**src/rtl/word_byte_seq_if.sv**
```systemverilog
// word_byte_seq_if -- bundles the CPU-side request port and the byte-bus port
// of word_byte_seq.
//   slave  : the sequencer's view. Takes CPU requests and byte-bus read
//            data/ready. Drives CPU results and byte-bus address/strobes.
//   master : the environment's view (CPU plus byte memory), the mirror image.
//   cpu_req/we/size/addr/wdata : access request (size 00 B, 01 H, 10/11 W)
//   cpu_rdata/ack/busy         : read result, completion pulse, in-progress flag
//   maddr/mwdata/mread/mwrite  : byte-bus address phase outputs
//   mrdata/mready              : byte-bus read data and ready (low = wait)
interface word_byte_seq_if;
   logic        cpu_req;
   logic        cpu_we;
   logic [1:0]  cpu_size;
   logic [15:0] cpu_addr;
   logic [31:0] cpu_wdata;
   logic [31:0] cpu_rdata;
   logic        cpu_ack;
   logic        cpu_busy;
   logic [15:0] maddr;
   logic [7:0]  mwdata;
   logic [7:0]  mrdata;
   logic        mread;
   logic        mwrite;
   logic        mready;

   modport slave (
      input  cpu_req, cpu_we, cpu_size, cpu_addr, cpu_wdata, mrdata, mready,
      output cpu_rdata, cpu_ack, cpu_busy, maddr, mwdata, mread, mwrite
   );

   modport master (
      output cpu_req, cpu_we, cpu_size, cpu_addr, cpu_wdata, mrdata, mready,
      input  cpu_rdata, cpu_ack, cpu_busy, maddr, mwdata, mread, mwrite
   );
endinterface

```
**src/rtl/word_byte_seq.sv**
```systemverilog
// word_byte_seq -- splits a byte/halfword/word CPU access into single-byte
// transfers on an 8-bit bus. Each byte uses an address phase (ADDR, strobe
// high) and a data phase (DATA, strobe low). Bytes go out at ascending,
// 16-bit-wrapping addresses. Data is little-endian.
//   Clk : clock, all state on the rising edge
//   Rst : synchronous active-high reset
//   bus : word_byte_seq_if.slave, CPU request port plus byte-bus port
module word_byte_seq (
   input  logic             Clk,
   input  logic             Rst,
   word_byte_seq_if.slave   bus
);

   localparam logic [1:0] IDLE = 2'd0;
   localparam logic [1:0] ADDR = 2'd1;
   localparam logic [1:0] DATA = 2'd2;

   logic [1:0]  state;
   logic        we_q;
   logic [1:0]  last_idx;   // N-1 for the latched size
   logic [15:0] addr_q;
   logic [31:0] wdata_q;
   logic [1:0]  idx;
   logic [1:0]  nidx;

   assign nidx         = idx + 2'd1;
   assign bus.cpu_busy = (state != IDLE);

   always_ff @(posedge Clk) begin
      if (Rst) begin
         state         <= IDLE;
         we_q          <= 1'b0;
         last_idx      <= 2'd0;
         addr_q        <= 16'd0;
         wdata_q       <= 32'd0;
         idx           <= 2'd0;
         bus.cpu_ack   <= 1'b0;
         bus.cpu_rdata <= 32'd0;
         bus.maddr     <= 16'd0;
         bus.mwdata    <= 8'd0;
         bus.mread     <= 1'b0;
         bus.mwrite    <= 1'b0;
      end else begin
         bus.cpu_ack <= 1'b0;
         case (state)
            IDLE: begin
               if (bus.cpu_req) begin
                  we_q     <= bus.cpu_we;
                  addr_q   <= bus.cpu_addr;
                  wdata_q  <= bus.cpu_wdata;
                  idx      <= 2'd0;
                  // size 11 behaves as word
                  last_idx <= bus.cpu_size[1] ? 2'd3 : (bus.cpu_size[0] ? 2'd1 : 2'd0);
                  // address-phase outputs are registered so they are valid
                  // for the whole first ADDR cycle
                  bus.maddr  <= bus.cpu_addr;
                  bus.mwdata <= bus.cpu_wdata[7:0];
                  bus.mread  <= ~bus.cpu_we;
                  bus.mwrite <= bus.cpu_we;
                  if (!bus.cpu_we)
                     bus.cpu_rdata <= 32'd0;
                  state <= ADDR;
               end
            end
            ADDR: begin
               if (bus.mready) begin
                  // maddr/mwdata stay put: the bridge still needs them
                  bus.mread  <= 1'b0;
                  bus.mwrite <= 1'b0;
                  state      <= DATA;
               end
            end
            DATA: begin
               if (bus.mready) begin
                  if (!we_q)
                     bus.cpu_rdata[{idx, 3'b000} +: 8] <= bus.mrdata;
                  if (idx == last_idx) begin
                     bus.cpu_ack <= 1'b1;
                     state       <= IDLE;
                  end else begin
                     idx        <= nidx;
                     bus.maddr  <= addr_q + {14'd0, nidx};
                     bus.mwdata <= wdata_q[{nidx, 3'b000} +: 8];
                     bus.mread  <= ~we_q;
                     bus.mwrite <= we_q;
                     state      <= ADDR;
                  end
               end
            end
            default: state <= IDLE;
         endcase
      end
   end

endmodule

```
**src/flat_wrapper.sv**
```systemverilog
// flat-port wrapper written by rule: the top's interface ports become plain ports
module word_byte_seq_flat 
  (Clk, Rst, bus_cpu_req, bus_cpu_we, bus_cpu_size, bus_cpu_addr, bus_cpu_wdata, bus_mrdata, bus_mready, bus_cpu_rdata, bus_cpu_ack, bus_cpu_busy, bus_maddr, bus_mwdata, bus_mread, bus_mwrite);
  word_byte_seq_if bus_i ();
  input  logic Clk;
  input  logic Rst;
  input wire logic [$bits(bus_i.cpu_req)-1:0] bus_cpu_req;
  input wire logic [$bits(bus_i.cpu_we)-1:0] bus_cpu_we;
  input wire logic [$bits(bus_i.cpu_size)-1:0] bus_cpu_size;
  input wire logic [$bits(bus_i.cpu_addr)-1:0] bus_cpu_addr;
  input wire logic [$bits(bus_i.cpu_wdata)-1:0] bus_cpu_wdata;
  input wire logic [$bits(bus_i.mrdata)-1:0] bus_mrdata;
  input wire logic [$bits(bus_i.mready)-1:0] bus_mready;
  output wire logic [$bits(bus_i.cpu_rdata)-1:0] bus_cpu_rdata;
  output wire logic [$bits(bus_i.cpu_ack)-1:0] bus_cpu_ack;
  output wire logic [$bits(bus_i.cpu_busy)-1:0] bus_cpu_busy;
  output wire logic [$bits(bus_i.maddr)-1:0] bus_maddr;
  output wire logic [$bits(bus_i.mwdata)-1:0] bus_mwdata;
  output wire logic [$bits(bus_i.mread)-1:0] bus_mread;
  output wire logic [$bits(bus_i.mwrite)-1:0] bus_mwrite;
  assign bus_i.cpu_req = bus_cpu_req;
  assign bus_i.cpu_we = bus_cpu_we;
  assign bus_i.cpu_size = bus_cpu_size;
  assign bus_i.cpu_addr = bus_cpu_addr;
  assign bus_i.cpu_wdata = bus_cpu_wdata;
  assign bus_i.mrdata = bus_mrdata;
  assign bus_i.mready = bus_mready;
  assign bus_cpu_rdata = bus_i.cpu_rdata;
  assign bus_cpu_ack = bus_i.cpu_ack;
  assign bus_cpu_busy = bus_i.cpu_busy;
  assign bus_maddr = bus_i.maddr;
  assign bus_mwdata = bus_i.mwdata;
  assign bus_mread = bus_i.mread;
  assign bus_mwrite = bus_i.mwrite;
  word_byte_seq u_core (.Clk(Clk), .Rst(Rst), .bus(bus_i));
endmodule
```
**config.mk**
```make
export PLATFORM = asap7
export DESIGN_NAME = word_byte_seq_flat
export DESIGN_NICKNAME = d
export VERILOG_FILES = /design/src/rtl/word_byte_seq_if.sv /design/src/rtl/word_byte_seq.sv /design/src/flat_wrapper.sv
export SDC_FILE = /design/constraint.sdc
export NUM_CORES = 1
export LEC_CHECK = 0
export ABC_CLOCK_PERIOD_IN_PS = 753
export BUFFER_PORTS_ARGS = -buffer_cell BUFx2_ASAP7_75t_R
export CORE_UTILIZATION = 61
export CORNER = BC
export CTS_CLUSTER_DIAMETER = 30
export DETAILED_ROUTE_END_ITERATION = 6
export HOLD_SLACK_MARGIN = 6.0
export MAX_ROUTING_LAYER = M5
export PLACE_DENSITY_LB_ADDON = 0.1
export SYNTH_ARGS = -nofsm -noshare
export SYNTH_HDL_FRONTEND = slang
export SYNTH_SLANG_ARGS = --single-unit
```
**constraint.sdc**
```tcl
# times in ps, capacitances in fF
create_clock -name Clk -period 753 [get_ports Clk]
set_input_delay 112.95 -clock Clk [delete_from_list [all_inputs] [get_ports Clk]]
set_output_delay 112.95 -clock Clk [all_outputs]
set_load 2 [all_outputs]
```
==> results of run 1 <==
cell usage after synthesis:
master                  n
AO32x1_ASAP7_75t_R     10
OR3x1_ASAP7_75t_R      21
INVx1_ASAP7_75t_R      94
AO21x1_ASAP7_75t_R     19
OAI22x1_ASAP7_75t_R    16
NOR2x1_ASAP7_75t_R     28
OR4x1_ASAP7_75t_R       6
AOI211x1_ASAP7_75t_R    3
BUFx6f_ASAP7_75t_R      3
OAI21x1_ASAP7_75t_R     9
OR5x1_ASAP7_75t_R       1
AOI21x1_ASAP7_75t_R     2
AND2x2_ASAP7_75t_R     29
DFFHQNx1_ASAP7_75t_R  114
BUFx2_ASAP7_75t_R      43
AOI22x1_ASAP7_75t_R     1
OA211x2_ASAP7_75t_R    84
OR2x2_ASAP7_75t_R      19
AO221x1_ASAP7_75t_R     3
AND3x1_ASAP7_75t_R     31
FAx1_ASAP7_75t_R        1
XNOR2x1_ASAP7_75t_R     1
XOR2x2_ASAP7_75t_R      1
XNOR2x2_ASAP7_75t_R     4
BUFx3_ASAP7_75t_R       1
NAND2x1_ASAP7_75t_R    65
OA21x2_ASAP7_75t_R     31
OR2x6_ASAP7_75t_R       1
OA221x2_ASAP7_75t_R     2
metal layers:
layer / global-route usage, % / routed length [um] / share of wire (%) / vias to the layer above
M2: 24.3 / 608 / 38 / 3115
M3: 22.1 / 784 / 48 / 369
M5: 4.71 / 80 / 4.9 / 0
M6: - / 0 / 0 / 0
M4: 3.53 / 144 / 8.9 / 86
M7: - / 0 / 0 / -
M1: - / - / - / 2366
stage by stage:
| step | instances | worst slack [ps] | power, mW | hold WS [ps] | area (sq um) |
|---|---|---|---|---|---|
| 6_report | 835 | 345 | 0.633 | 41.5 | 94.1 |
| 4_1_cts | 835 | 345 | 0.635 | 41.3 | 94.1 |
| 3_3_place_gp | 802 | 348 | 0.365 | 40.5 | 88.7 |
| 2_1_floorplan | 643 | 457 | 0.344 | 39.0 | 81.0 |
| 3_5_place_dp | 803 | 343 | 0.366 | 40.1 | 88.9 |
| 5_1_grt | 835 | 334 | 0.648 | 42.8 | 94.1 |
state kept, by name, indices dropped and copies added (netlist names):
name	cells
u_core.idx	2
u_core.addr_q	16
u_core.wdata_q	32
u_core.bus.mwdata	8
u_core.bus.mwrite	1
u_core.bus.mread	1
u_core.last_idx	2
u_core.we_q	1
u_core.bus.cpu_ack	1
u_core.bus.maddr	16
u_core.bus.cpu_rdata	32
u_core.state	2
worst min path at each step:
stage | start | to | depth (start not counted)
finish | u_core.bus.maddr[2]$_SDFFE_PP0P_ | u_core.bus.maddr[2]$_SDFFE_PP0P_ | 1
global route | u_core.bus.maddr[2]$_SDFFE_PP0P_ | u_core.bus.maddr[2]$_SDFFE_PP0P_ | 1
CTS | u_core.bus.maddr[5]$_SDFFE_PP0P_ | u_core.bus.maddr[5]$_SDFFE_PP0P_ | 1
detailed placement | u_core.bus.maddr[5]$_SDFFE_PP0P_ | u_core.bus.maddr[5]$_SDFFE_PP0P_ | 1
global placement | u_core.bus.maddr[5]$_SDFFE_PP0P_ | u_core.bus.maddr[5]$_SDFFE_PP0P_ | 1
floorplan | u_core.bus.maddr[2]$_SDFFE_PP0P_ | u_core.bus.maddr[2]$_SDFFE_PP0P_ | 1
final cells by class:
type                            count  area (sq um)
Clock buffer                       31          5.13
Clock inverter                      1        0.0729
Fill cell                         701          35.7
Inverter                           94          4.13
Multi-Input combinational cell    388          40.0
Sequential cell                   114          33.2
Tap cell                           84          2.45
Timing Repair Buffer              123          9.10
critical path: stages (launching register included):
cell and delay, ps:
DFFHQNx1_ASAP7_75t_R 118, INVx1_ASAP7_75t_R 42, AND2x2_ASAP7_75t_R 34, NOR2x1_ASAP7_75t_R 19, FAx1_ASAP7_75t_R 28, INVx1_ASAP7_75t_R 25, OR5x1_ASAP7_75t_R 57, OR3x1_ASAP7_75t_R 27
OA211x2_ASAP7_75t_R 26, AO32x1_ASAP7_75t_R 24
logic make-up (layout without fill, tap and decap cells):
kind of cell / count (synthesis) / in the layout
AND/OR/NAND/NOR: 201 / 201
AO/OA/AOI/OAI: 180 / 180
buffers and inverters: 141 / 249
flip-flops: 114 / 114
XOR/XNOR: 6 / 6
adder cells (fa/ha/maj): 1 / 1
power by group through the flow:
stage | sequential [mW] | clock, mW | combinational (mW)
global route | 0.264 | 0.282 | 0.102
CTS | 0.264 | 0.274 | 0.0969
finish | 0.264 | 0.272 | 0.0971
detailed placement | 0.270 | 0 | 0.0964
global placement | 0.270 | 0 | 0.0949
floorplan | 0.267 | 0 | 0.0770
cell usage in the layout (no fill, tap or decap), types with 2 or more instances in the layout:
cell type and n:
BUFx2_ASAP7_75t_R 127, DFFHQNx1_ASAP7_75t_R 114, INVx1_ASAP7_75t_R 93, OA211x2_ASAP7_75t_R 84, NAND2x1_ASAP7_75t_R 64, AND3x1_ASAP7_75t_R 31, OA21x2_ASAP7_75t_R 31, AND2x2_ASAP7_75t_R 29
NOR2x1_ASAP7_75t_R 28, OR3x1_ASAP7_75t_R 21, OR2x2_ASAP7_75t_R 19, AO21x1_ASAP7_75t_R 19, BUFx10_ASAP7_75t_R 17, OAI22x1_ASAP7_75t_R 16, AO32x1_ASAP7_75t_R 10, OAI21x1_ASAP7_75t_R 9
OR4x1_ASAP7_75t_R 6, BUFx4f_ASAP7_75t_R 6, XNOR2x2_ASAP7_75t_R 4, AOI211x1_ASAP7_75t_R 3, AO221x1_ASAP7_75t_R 3, BUFx12_ASAP7_75t_R 3, AOI21x1_ASAP7_75t_R 2, OA221x2_ASAP7_75t_R 2
==> summary.md, run 1 <==
The run finished with clean final reports. The first TritonRoute pass finished after 4 iterations. The worst setup path is captured at a flip-flop. The logs give 0 ps for the setup TNS and 135 for the violation count after the first detailed-route iteration. The number of antenna repair diodes was 0; the number of distinct library cell variants in the gate-level netlist after synthesis was 29.

The tools report the insertion delay to the later sink of the worst-skew pair as 61 ps. The final layout contains routed wiring with a total length of 1.62 mm. For the maximum clock insertion buffer count, the log shows 2.

The initial standard-cell utilization of the core was 62.4%; the final weighted congestion of routability-driven global placement was 0.580. Setup violations remaining at the end of the flow were counted as 0. The launching element of the worst setup path was u_core.idx[0]$_SDFFE_PP0P_. The number of pins exceeding their max-slew limit in the final report is 0, and the worst endpoint data arrival time is 463 ps. When the netlist entered floorplanning its net count stood at 707.

After legalization and detailed placement, the total HPWL measured 1.13 mm. Buffers placed on the I/O ports in this run total 122. The clock share of power is 43.0%.

The hold violation count in the final report was 0; the xor/xnor cell area share of the yosys netlist was 1.21%. IR analysis of the VDD net gives a maximum drop of 2380 uV. Of the synthesized area, sequential elements account for 41.1%. The top-area cell type share of the netlist area is 41.1%, and the all-layer global routing usage is 14.5%. Summing every instance area after synthesis gives 81.0 sq um. The floorplan step set the die width to 13.5 um.

Kind of start point of the critical path: a flip-flop. The synthesized netlist devotes 25.9% of its cell area to compound gates. In the post-synthesis netlist, the biggest area contributors are DFFHQNx1_ASAP7_75t_R, OA211x2_ASAP7_75t_R, NAND2x1_ASAP7_75t_R. Cell depth of the worst flop-to-flop path: 9. Setup repair after global routing left no endpoint under its margin. For this run, the top clock speed supported by timing is 2450 MHz. Summing the areas of all and, or, nand and nor instances in the mapped netlist gives 22.0% of the synthesized area. Cells with a size suffix above 1 make up 43.7% of the layout. After floorplanning, the core was divided into 42 placement rows. The H-tree was split into 4 levels. Post-route fraction of the period consumed by the critical path: 54.2%.

For this design the total switching power over the nets is 0.151 mW. The die footprint was 183 sq um; the adder-cell share of the synthesized area was 0.252%. The first global-routing pass estimated 2.60 mm of wire.

In this run the remaining antenna-violating nets after routing total 0. After synthesis, the mean cell area works out to 0.126 sq um. In this run the standard cell core region covers 130 sq um.

Measured along the y axis, the die boundary spans 13.5 um. Internal power comes to 0.481 mW. The register bit total from synthesis came out at 114.

The logs give 0 for the remaining global-route overflow and 643 for the post-synthesis instance total. The post-detailed-route DRC marker count is 0. The analysis attributes to cell leakage a power of 59.1 nW. The clock tree skew after final layout is 3.35 ps. The number of max-cap violations is 0.

For the I/O pin count, the log shows 123. The worst register-to-register path ends at u_core.bus.maddr[10]$_SDFFE_PP0P_. The post-CTS clock slew at the launch and capture registers of the worst setup and hold paths works out to 10 ps. TritonCTS created 17 clock buffers. The count of hold-fix buffers inserted at cts is 0. Dividing total power by cell area gives a power density of 6720 mW/mm^2. The worst register-to-register path begins at u_core.idx[0]$_SDFFE_PP0P_. In the routed layout, each cell is associated on average with a via count of 7.11. The number of global-route vias before repair was 5607; the final layout net count was 802. For the pin with the worst max-slew slack, the measured transition is 286 ps. Cell taking the most area after synthesis: DFFHQNx1_ASAP7_75t_R. In this run switching power makes up 23.9% of total power. Per report_power, the sequential group accounts for 41.7% of the total.

The start-to-end type of the worst setup path is flip-flop to flip-flop. Detailed routing inserted a total of 5936 vias. The top fanout value on the critical path works out to 39.

The number of setup buffers added after CTS is 0. Required time of the critical path: 808 ps. For flop-to-flop paths, the worst setup slack is 345 ps. Combinational logic is responsible for 15.3% of the overall power.

For the synthesis warning total, the log shows 1. The number of gates resized after CTS came out at 0. Worst hold-check path type: flip-flop to flip-flop. The tools report the final core utilization as 72.5%. The worst-case headroom to the max-slew limit came out at 10.7%.

Final routed wire length divided by cell count: 1.94 um. TritonCTS built the clock tree. CTS root buffer: BUFx4_ASAP7_75t_R.

Shortest clock period the worst path allows after layout: 408 ps. The layout overhead on the synthesized area came out at 16.3%. For this design, the sink count on the clock tree is 114. The destination of the critical timing path was u_core.bus.maddr[10]$_SDFFE_PP0P_.

Entering global routing, the biggest net connects 105 pins. By area, the combinational part of the netlist is dominated by compound AO/OA/AOI/OAI gates.
No activity file was read; power rests on OpenSTA's default activity.
==> run 2: changes to the inputs <==
--- a/config.mk
+++ b/config.mk
@@ -5,9 +5,9 @@
 export SDC_FILE = /design/constraint.sdc
 export NUM_CORES = 1
 export LEC_CHECK = 0
-export ABC_CLOCK_PERIOD_IN_PS = 753
+export ABC_CLOCK_PERIOD_IN_PS = 395
 export BUFFER_PORTS_ARGS = -buffer_cell BUFx2_ASAP7_75t_R
-export CORE_UTILIZATION = 61
+export CORE_UTILIZATION = 56
 export CORNER = BC
 export CTS_CLUSTER_DIAMETER = 30
 export DETAILED_ROUTE_END_ITERATION = 6
==> constraint.sdc (replaced) <==
# times in ps, capacitances in fF
create_clock -name Clk -period 395 [get_ports Clk]
set_input_delay 59.25 -clock Clk [delete_from_list [all_inputs] [get_ports Clk]]
set_output_delay 59.25 -clock Clk [all_outputs]
set_load 2 [all_outputs]
==> run 2 against run 1 <==
Against the previous run: clock-buffer cell count shrank 3; core utilization decreased by 6.1 points; total power up 87%; register-to-register slack got worse by 270 ps; global-route usage shrank 0.97 points; maximum frequency is 27% higher; critical path type unchanged; critical endpoint unchanged.
==> summary.md, run 2 (synthesized netlist as in run 1, its figures left out) <==
The run gives 4 (unchanged) as the detailed-router iteration count before antenna repair. The setup TNS was 0 ps (unchanged); the number of pins exceeding their max-slew limit in the final report was 0 (unchanged). The number of max-cap violations is 0 (unchanged), and the mean number of vias per cell is 7.12 (+0.17%). For the final layout net count, the log shows 809 (+0.87%). In the layout the commonest cells are BUFx2_ASAP7_75t_R, DFFHQNx1_ASAP7_75t_R, INVx1_ASAP7_75t_R. The count of buffers from port buffering is 122 (unchanged), and the shortest clock period the worst path allows after layout is 321 ps (-86.9 ps). The violation count after the first detailed-route iteration is 174 (+29%). The switching power summed over all nets is 0.291 mW (+92%), and the total power per unit cell area is 12500 mW/mm^2 (+86%). The worst endpoint data arrival time is 379 ps (-84 ps). The number of cells after detailed placement was 814 (+1.4%).

TritonCTS built the clock tree. The switching portion of total power was 24.5% (+0.59 points); the top fanout value on the critical path was 13 (-67%). In the final layout, the registers with the most flip-flops are u_core.bus.cpu_rdata x32, u_core.wdata_q x32. The insertion delay to the later sink of the worst-skew pair came out at 62 ps (about the same). The logs give 94.6 sq um (+0.53%) for the finished layout cell area and 0 (unchanged) for the post-detailed-route DRC marker count.

The portion of total power attributed to sequential cells was 42.1% (+0.4 points). The final routed wire length divided by cell count was 1.92 um (-0.70%); the count of hold-fix buffers inserted at cts was 0 (unchanged). The maximum VDD drop is 3260 uV (+37%), and the fraction of power consumed by combinational cells is 15.5% (+0.2 points).

The tightest hold margin was 17.0 ps (-24.5 ps); the maximum clock insertion buffer count was 2 (unchanged). The internal power component was 0.895 mW (+86%). The worst setup path is captured at a flip-flop. The routed wire length on M4 was 124 um (-14%).

The tools report the clock sink total as 114 (unchanged). The tools report the kind of start point of the critical path as a flip-flop. The maximum number of pins on one net before global-route repair was 63 (-40%).

The x dimension of the die is 14.0 um (+3.7%), and the I/O pin count is 123 (unchanged). The area growth from synthesis to layout is 16.9%. The tools report the worst-case headroom to the max-slew limit as 50.1% (+39 points).

The number of global-route vias before repair was 5635 (+0.50%). The run gives 89.7 sq um (+0.85%) as the standard cell area after detailed placement. Post-detailed-route count of antenna-violating nets: 0 (unchanged).

The logs give 44 (+4.8%) for the standard-cell row count and 197 sq um (+7.6%) for the die footprint. The post-CTS clock slew at the launch and capture registers of the worst setup and hold paths was 10 ps (about the same); the number of antenna repair diodes was 0 (unchanged). The wire length on M3 is 745 um (-5.0%), and the post-route fraction of the period consumed by the critical path is 81.3% (+27 points).

For the clock tree skew after final layout, the log shows 3.70 ps (+0.358 ps). For the number of endpoints failing setup at the final stage, the log shows 0 (unchanged). CTS root buffer: BUFx4_ASAP7_75t_R. The CTS buffer count was 17 (unchanged); the transition time at the pin with the least slew margin was 160 ps (-126 ps). The run gives 59.6 nW (+0.87%) as the leakage power figure. For the post-route non-filler standard cell count, the log shows 844 (+1.1%).

The share of cells above drive strength 1 was 44.0% (+0.37 points); the sum of net half-perimeters after detailed placement was 1.16 mm (+2.9%). The initial standard-cell utilization of the core is 56.8% (-5.5 points), and the wire length of the first global-routing pass is 2.64 mm (+1.2%). The worst setup path is of the flip-flop to flip-flop kind. The required time of the critical path is 453 ps (-355 ps). The number of levels in the clock H-tree is 4 (unchanged). The hold violation count in the final report came out at 0 (unchanged). The flow ran to the end, and the final reports show no timing, DRC or antenna violations. The commonest non-fill, non-tap cell in the layout is BUFx2_ASAP7_75t_R.

The run gives 6010 (+1.2%) as the total number of vias. Setup repair after global routing left no endpoint under its margin. Final routed wirelength across all metal layers: 1.62 mm (+0.37%). The tools report the remaining global-route overflow as 0 (unchanged). The run gives 142 sq um (+9.7%) as the area of the core region. The total power was 1.19 mW (+87%); the all-layer global routing usage was 13.6% (-0.97 points). Setup fix buffers added after clock tree synthesis: 0 (unchanged).

The number of gates resized after CTS is 0 (unchanged), and the die height is 14.0 um (+3.7%). The final weighted congestion of routability-driven global placement is 0.598 (+3.0%), and the post-route M2 wirelength is 658 um (+8.2%). The tightest min-delay check is of the input pin to flip-flop type. For the clock share of power, the log shows 42.3% (-0.7 points). The maximum operating frequency came out at 3110 MHz (+27%).
[run 2: metrics by stage]
stage	setup slack [ps]	util (%)
after floorplan	98.9	-
after global placement	72.1	62.8
after detailed placement	69.6	63.0
after CTS	71.5	66.4
after global routing	57.5	66.4
final	73.8	66.4
[run 2: power by group through the flow]
| stage | registers (mW) | logic (mW) | clock network (mW) |
|---|---|---|---|
| finish | 0.500 | 0.184 | 0.502 |
| detailed placement | 0.511 | 0.184 | 0 |
| global placement | 0.511 | 0.181 | 0 |
| global route | 0.501 | 0.193 | 0.521 |
| CTS | 0.500 | 0.184 | 0.507 |
| floorplan | 0.508 | 0.147 | 0 |
[run 2: worst max-delay path: stages (launching register included)]
cell and delay (ps):
DFFHQNx1_ASAP7_75t_R 34, BUFx3_ASAP7_75t_R 21, INVx1_ASAP7_75t_R 25, AND2x2_ASAP7_75t_R 30, NOR2x1_ASAP7_75t_R 20, FAx1_ASAP7_75t_R 27
INVx1_ASAP7_75t_R 25, OR5x1_ASAP7_75t_R 57, OR3x1_ASAP7_75t_R 27, OA211x2_ASAP7_75t_R 25, AO32x1_ASAP7_75t_R 23
[run 2: routing by layer]
layer | GRT usage, % | vias to the layer above | part of all wire, %
M7 | - | - | 0
M6 | - | 0 | 0
M2 | 24.2 | 3182 | 41
M5 | 5.03 | 0 | 5.9
M1 | - | 2378 | -
M3 | 19.0 | 356 | 46
M4 | 3.09 | 94 | 7.6
[run 2: final timing paths]
path                            slack, ps  cells past startpoint                                 to                             start
worst min-delay path                   17                      2    u_core.wdata_q[25]$_SDFFE_PP0P_                 bus_cpu_wdata[25]
worst max register to register         74                     10  u_core.bus.maddr[10]$_SDFFE_PP0P_        u_core.idx[1]$_SDFFE_PP0P_
worst min register to register         41                      1   u_core.bus.maddr[9]$_SDFFE_PP0P_  u_core.bus.maddr[9]$_SDFFE_PP0P_
worst max-delay path                   74                     10  u_core.bus.maddr[10]$_SDFFE_PP0P_        u_core.idx[1]$_SDFFE_PP0P_
[run 2: area by class of cell]
class / instances / area, sq um
clock buffers: 28 / 4.80
clock inverters: 2 / 0.146
fillers: 782 / 47.8
inverters: 94 / 4.13
multi-input cells: 388 / 40.0
flip-flops and latches: 114 / 33.2
well taps: 88 / 2.57
repair buffers: 130 / 9.74
==> run 3: changes to the inputs <==
--- a/config.mk
+++ b/config.mk
@@ -5,9 +5,9 @@
 export SDC_FILE = /design/constraint.sdc
 export NUM_CORES = 1
 export LEC_CHECK = 0
-export ABC_CLOCK_PERIOD_IN_PS = 395
+export ABC_CLOCK_PERIOD_IN_PS = 270
 export BUFFER_PORTS_ARGS = -buffer_cell BUFx2_ASAP7_75t_R
-export CORE_UTILIZATION = 56
+export CORE_UTILIZATION = 51
 export CORNER = BC
 export CTS_CLUSTER_DIAMETER = 30
 export DETAILED_ROUTE_END_ITERATION = 6
==> constraint.sdc (replaced) <==
# times in ps, capacitances in fF
create_clock -name Clk -period 270 [get_ports Clk]
set_input_delay 40.5 -clock Clk [delete_from_list [all_inputs] [get_ports Clk]]
set_output_delay 40.5 -clock Clk [all_outputs]
set_load 2 [all_outputs]
==> run 3 against run 2 <==
Against the previous run: design area increased by 6.2%; wire length increased by 3.6%; clock skew decreased by 0.59 ps; worst hold slack got worse by 8.9 ps; critical path type unchanged; via count increased by 1.7%; sequential power increased by 46%; first-iteration DRC count decreased by 35%; flip-flop and latch count unchanged; worst setup slack got worse by 65 ps; total power increased by 50%; register-to-register slack got worse by 65 ps; largest cell class unchanged.
==> summary.md, run 3 (synthesized netlist as in run 1, its figures left out) <==
The maximum number of pins on one net before global-route repair was 53 (-16%); the layout overhead on the synthesized area was 24.1%. The shortest clock period the worst path allows after layout came out at 261 ps (-60.0 ps). The tools report the maximum VDD drop as 5640 uV (+73%). The startpoint identified for the worst register-to-register timing path is u_core.idx[0]$_SDFFE_PP0P_. TritonCTS built the clock tree.

The top fanout value on the critical path came out at 36 (+23). The flow ran to the end, and the final reports show no timing, DRC or antenna violations. Share of cells above drive strength 1: 49.2% (+5.1 points).

Final routed wire length divided by cell count: 1.84 um (-4.5%). The area of the core region came out at 156 sq um (+9.3%). In the final layout, the registers with the most flip-flops are u_core.bus.cpu_rdata x32, u_core.wdata_q x32. Required time of the critical path: 325 ps (-128 ps). CTS root buffer: BUFx4_ASAP7_75t_R. In this run the most critical hold path is launched from bus_mrdata[1]. The tools report the post-route non-filler standard cell count as 916 (+8.5%). The total power per unit cell area is 17700 mW/mm^2 (+42%). Setup repair after global routing left no endpoint under its margin.

The post-detailed-route DRC marker count is 0 (unchanged), and the worst path buffer plus inverter count is 2 (-1). The run gives 833 (+2.3%) as the number of cells after detailed placement. The family with the most delay on the worst path is buffers and inverters.

The all-layer global routing usage was 12.9% (-0.68 points). Final layout net count: 876 (+8.3%). The count of buffers from port buffering is 122 (unchanged), and the clock sink total is 114 (unchanged). The insertion delay to the later sink of the worst-skew pair came out at 60 ps (about the same). The x dimension of the die is 14.6 um (+4.1%), and the tightest hold margin is 8.18 ps (-8.86 ps). The logs give 3830 MHz (+23%) for the maximum operating frequency and 0 ps (unchanged) for the setup TNS.

The critical path's largest stage delay was 53 ps (-4 ps); the number of max-cap violations was 0 (unchanged). The number of endpoints failing setup at the final stage is 0 (unchanged). The run gives 52.0% (-4.8 points) as the initial standard-cell utilization of the core. The start-to-end type of the worst setup path is flip-flop to flip-flop. The category of the worst setup path capture point is a flip-flop.

The number of global-route vias before repair is 6036 (+7.1%), and the number of levels in the clock H-tree is 4 (unchanged). For the final weighted congestion of routability-driven global placement, the log shows 0.580 (-3.0%). For the remaining global-route overflow, the log shows 0 (unchanged).

The die height was 14.6 um (+4.1%); the number of antenna repair diodes was 0 (unchanged). Library cell contributing the largest single delay on the critical path: DFFHQNx1_ASAP7_75t_R. The worst endpoint data arrival time is 316 ps (-63 ps), and the mean number of vias per cell is 6.67 (-6.3%). Leaving out fill and tap cells, the most frequent cells in the layout are BUFx2_ASAP7_75t_R, DFFHQNx1_ASAP7_75t_R, INVx1_ASAP7_75t_R. The tools report the CTS buffer count as 17 (unchanged). The tools report the setup fix buffers added after clock tree synthesis as 0 (unchanged). The sum of net half-perimeters after detailed placement is 1.23 mm (+6.3%), and the maximum clock insertion buffer count is 2 (unchanged). For the violation count after the first detailed-route iteration, the log shows 113 (-35%).

The tools report the launching element of the worst setup path as u_core.idx[0]$_SDFFE_PP0P_. The run gives 64.1 nW (+7.6%) as the leakage power figure. Worst hold-check path type: input pin to flip-flop.

Kind of start point of the critical path: a flip-flop. The post-route fraction of the period consumed by the critical path was 96.7% (+15 points). The library cell used most frequently in the layout, excluding fill and tap cells, is BUFx2_ASAP7_75t_R. The worst-case headroom to the max-slew limit is 58.1% (+8.0 points), and the detailed-router iteration count before antenna repair is 4 (unchanged).

The post-CTS clock slew at the launch and capture registers of the worst setup and hold paths was 10 ps (about the same); the post-detailed-route count of antenna-violating nets was 0 (unchanged). The I/O pin count was 123 (unchanged). The tools report the standard-cell row count as 46 (+4.5%). Counting stages on the worst path, the most repeated cell is BUFx3_ASAP7_75t_R.

Transition time at the pin with the least slew margin: 134 ps (-25.7 ps). The die footprint was 213 sq um (+8.4%); the wire length of the first global-routing pass was 2.75 mm (+4.3%). The run gives 0 (unchanged) as the hold violation count in the final report. Traced cell by cell, the critical path runs through BUFx3, XNOR2x2, NAND2x1, AOI21x1, BUFx3, AO21x1, OA21x2.

For the total power, the log shows 1.78 mW (+50%). Number of pins exceeding their max-slew limit in the final report: 0 (unchanged). The logs give 1.68 mm (+3.6%) for the final routed wirelength across all metal layers and 6111 (+1.7%) for the total number of vias. The tools report the clock tree skew after final layout as 3.12 ps (-0.589 ps).
run 3: changes by cell type in the layout (fill, tap and decap cells not counted), sizes merged:
cell / before / now
INV: 96 / 95
BUF: 158 / 227
run 3: layer usage:
metal | routed length [um] | share of wire, % | GRT usage, % | vias up
M1 | - | - | - | 2513
M2 | 661 | 39 | 21.6 | 3213
M3 | 807 | 48 | 19.9 | 302
M4 | 143 | 8.5 | 3.22 | 83
M5 | 71 | 4.2 | 3.53 | 0
M6 | 0 | 0 | - | 0
M7 | 0 | 0 | - | -
run 3: path summary, 6_finish.rpt:
kind         slack, ps                                     to  cells past startpoint
max                  9       u_core.bus.maddr[8]$_SDFFE_PP0P_                      7
min                  8  u_core.bus.cpu_rdata[17]$_SDFFE_PP0P_                      3
max reg2reg          9       u_core.bus.maddr[8]$_SDFFE_PP0P_                      7
min reg2reg         41       u_core.bus.maddr[2]$_SDFFE_PP0P_                      1
run 3: tightest hold or removal path, cell delays in order:
cell,delay [ps]
BUFx2_ASAP7_75t_R,12
AND3x1_ASAP7_75t_R,10
OA21x2_ASAP7_75t_R,15
run 3: cell type report:
cell class / instances / area [sq um]
clock buffer: 30 / 5.10
clock inverter: 1 / 0.0729
fill: 844 / 55.1
inverter: 94 / 4.18
multi-input combinational: 388 / 40.2
sequential: 114 / 33.2
tap: 92 / 2.68
timing repair buffer: 197 / 15.0
run 3: per-stage QoR:
stage	utilization, %	setup WS (ps)	instance area [sq um]
CTS	64.5	6.05	100
detailed placement	58.8	1.93	91.5
global placement	58.8	5.82	91.5
finish	64.6	8.81	100
floorplan	-	-1.99	81.3
global route	64.6	1.26	100
run 3: where the power goes:
part | leakage, nW | total [mW] | internal (mW) | switching (mW)
combinational | 41.0 | 0.294 | 0.156 | 0.137
sequential | 18.5 | 0.731 | 0.697 | 0.0333
clock | 4.68 | 0.758 | 0.501 | 0.258
run 3: what timing repair did:
item | CTS | global route
gates resized for setup | 0 | 1
hold buffers | 50 | 2
endpoints found under the hold margin | 50 | 2
setup endpoints to repair | 0 | 1
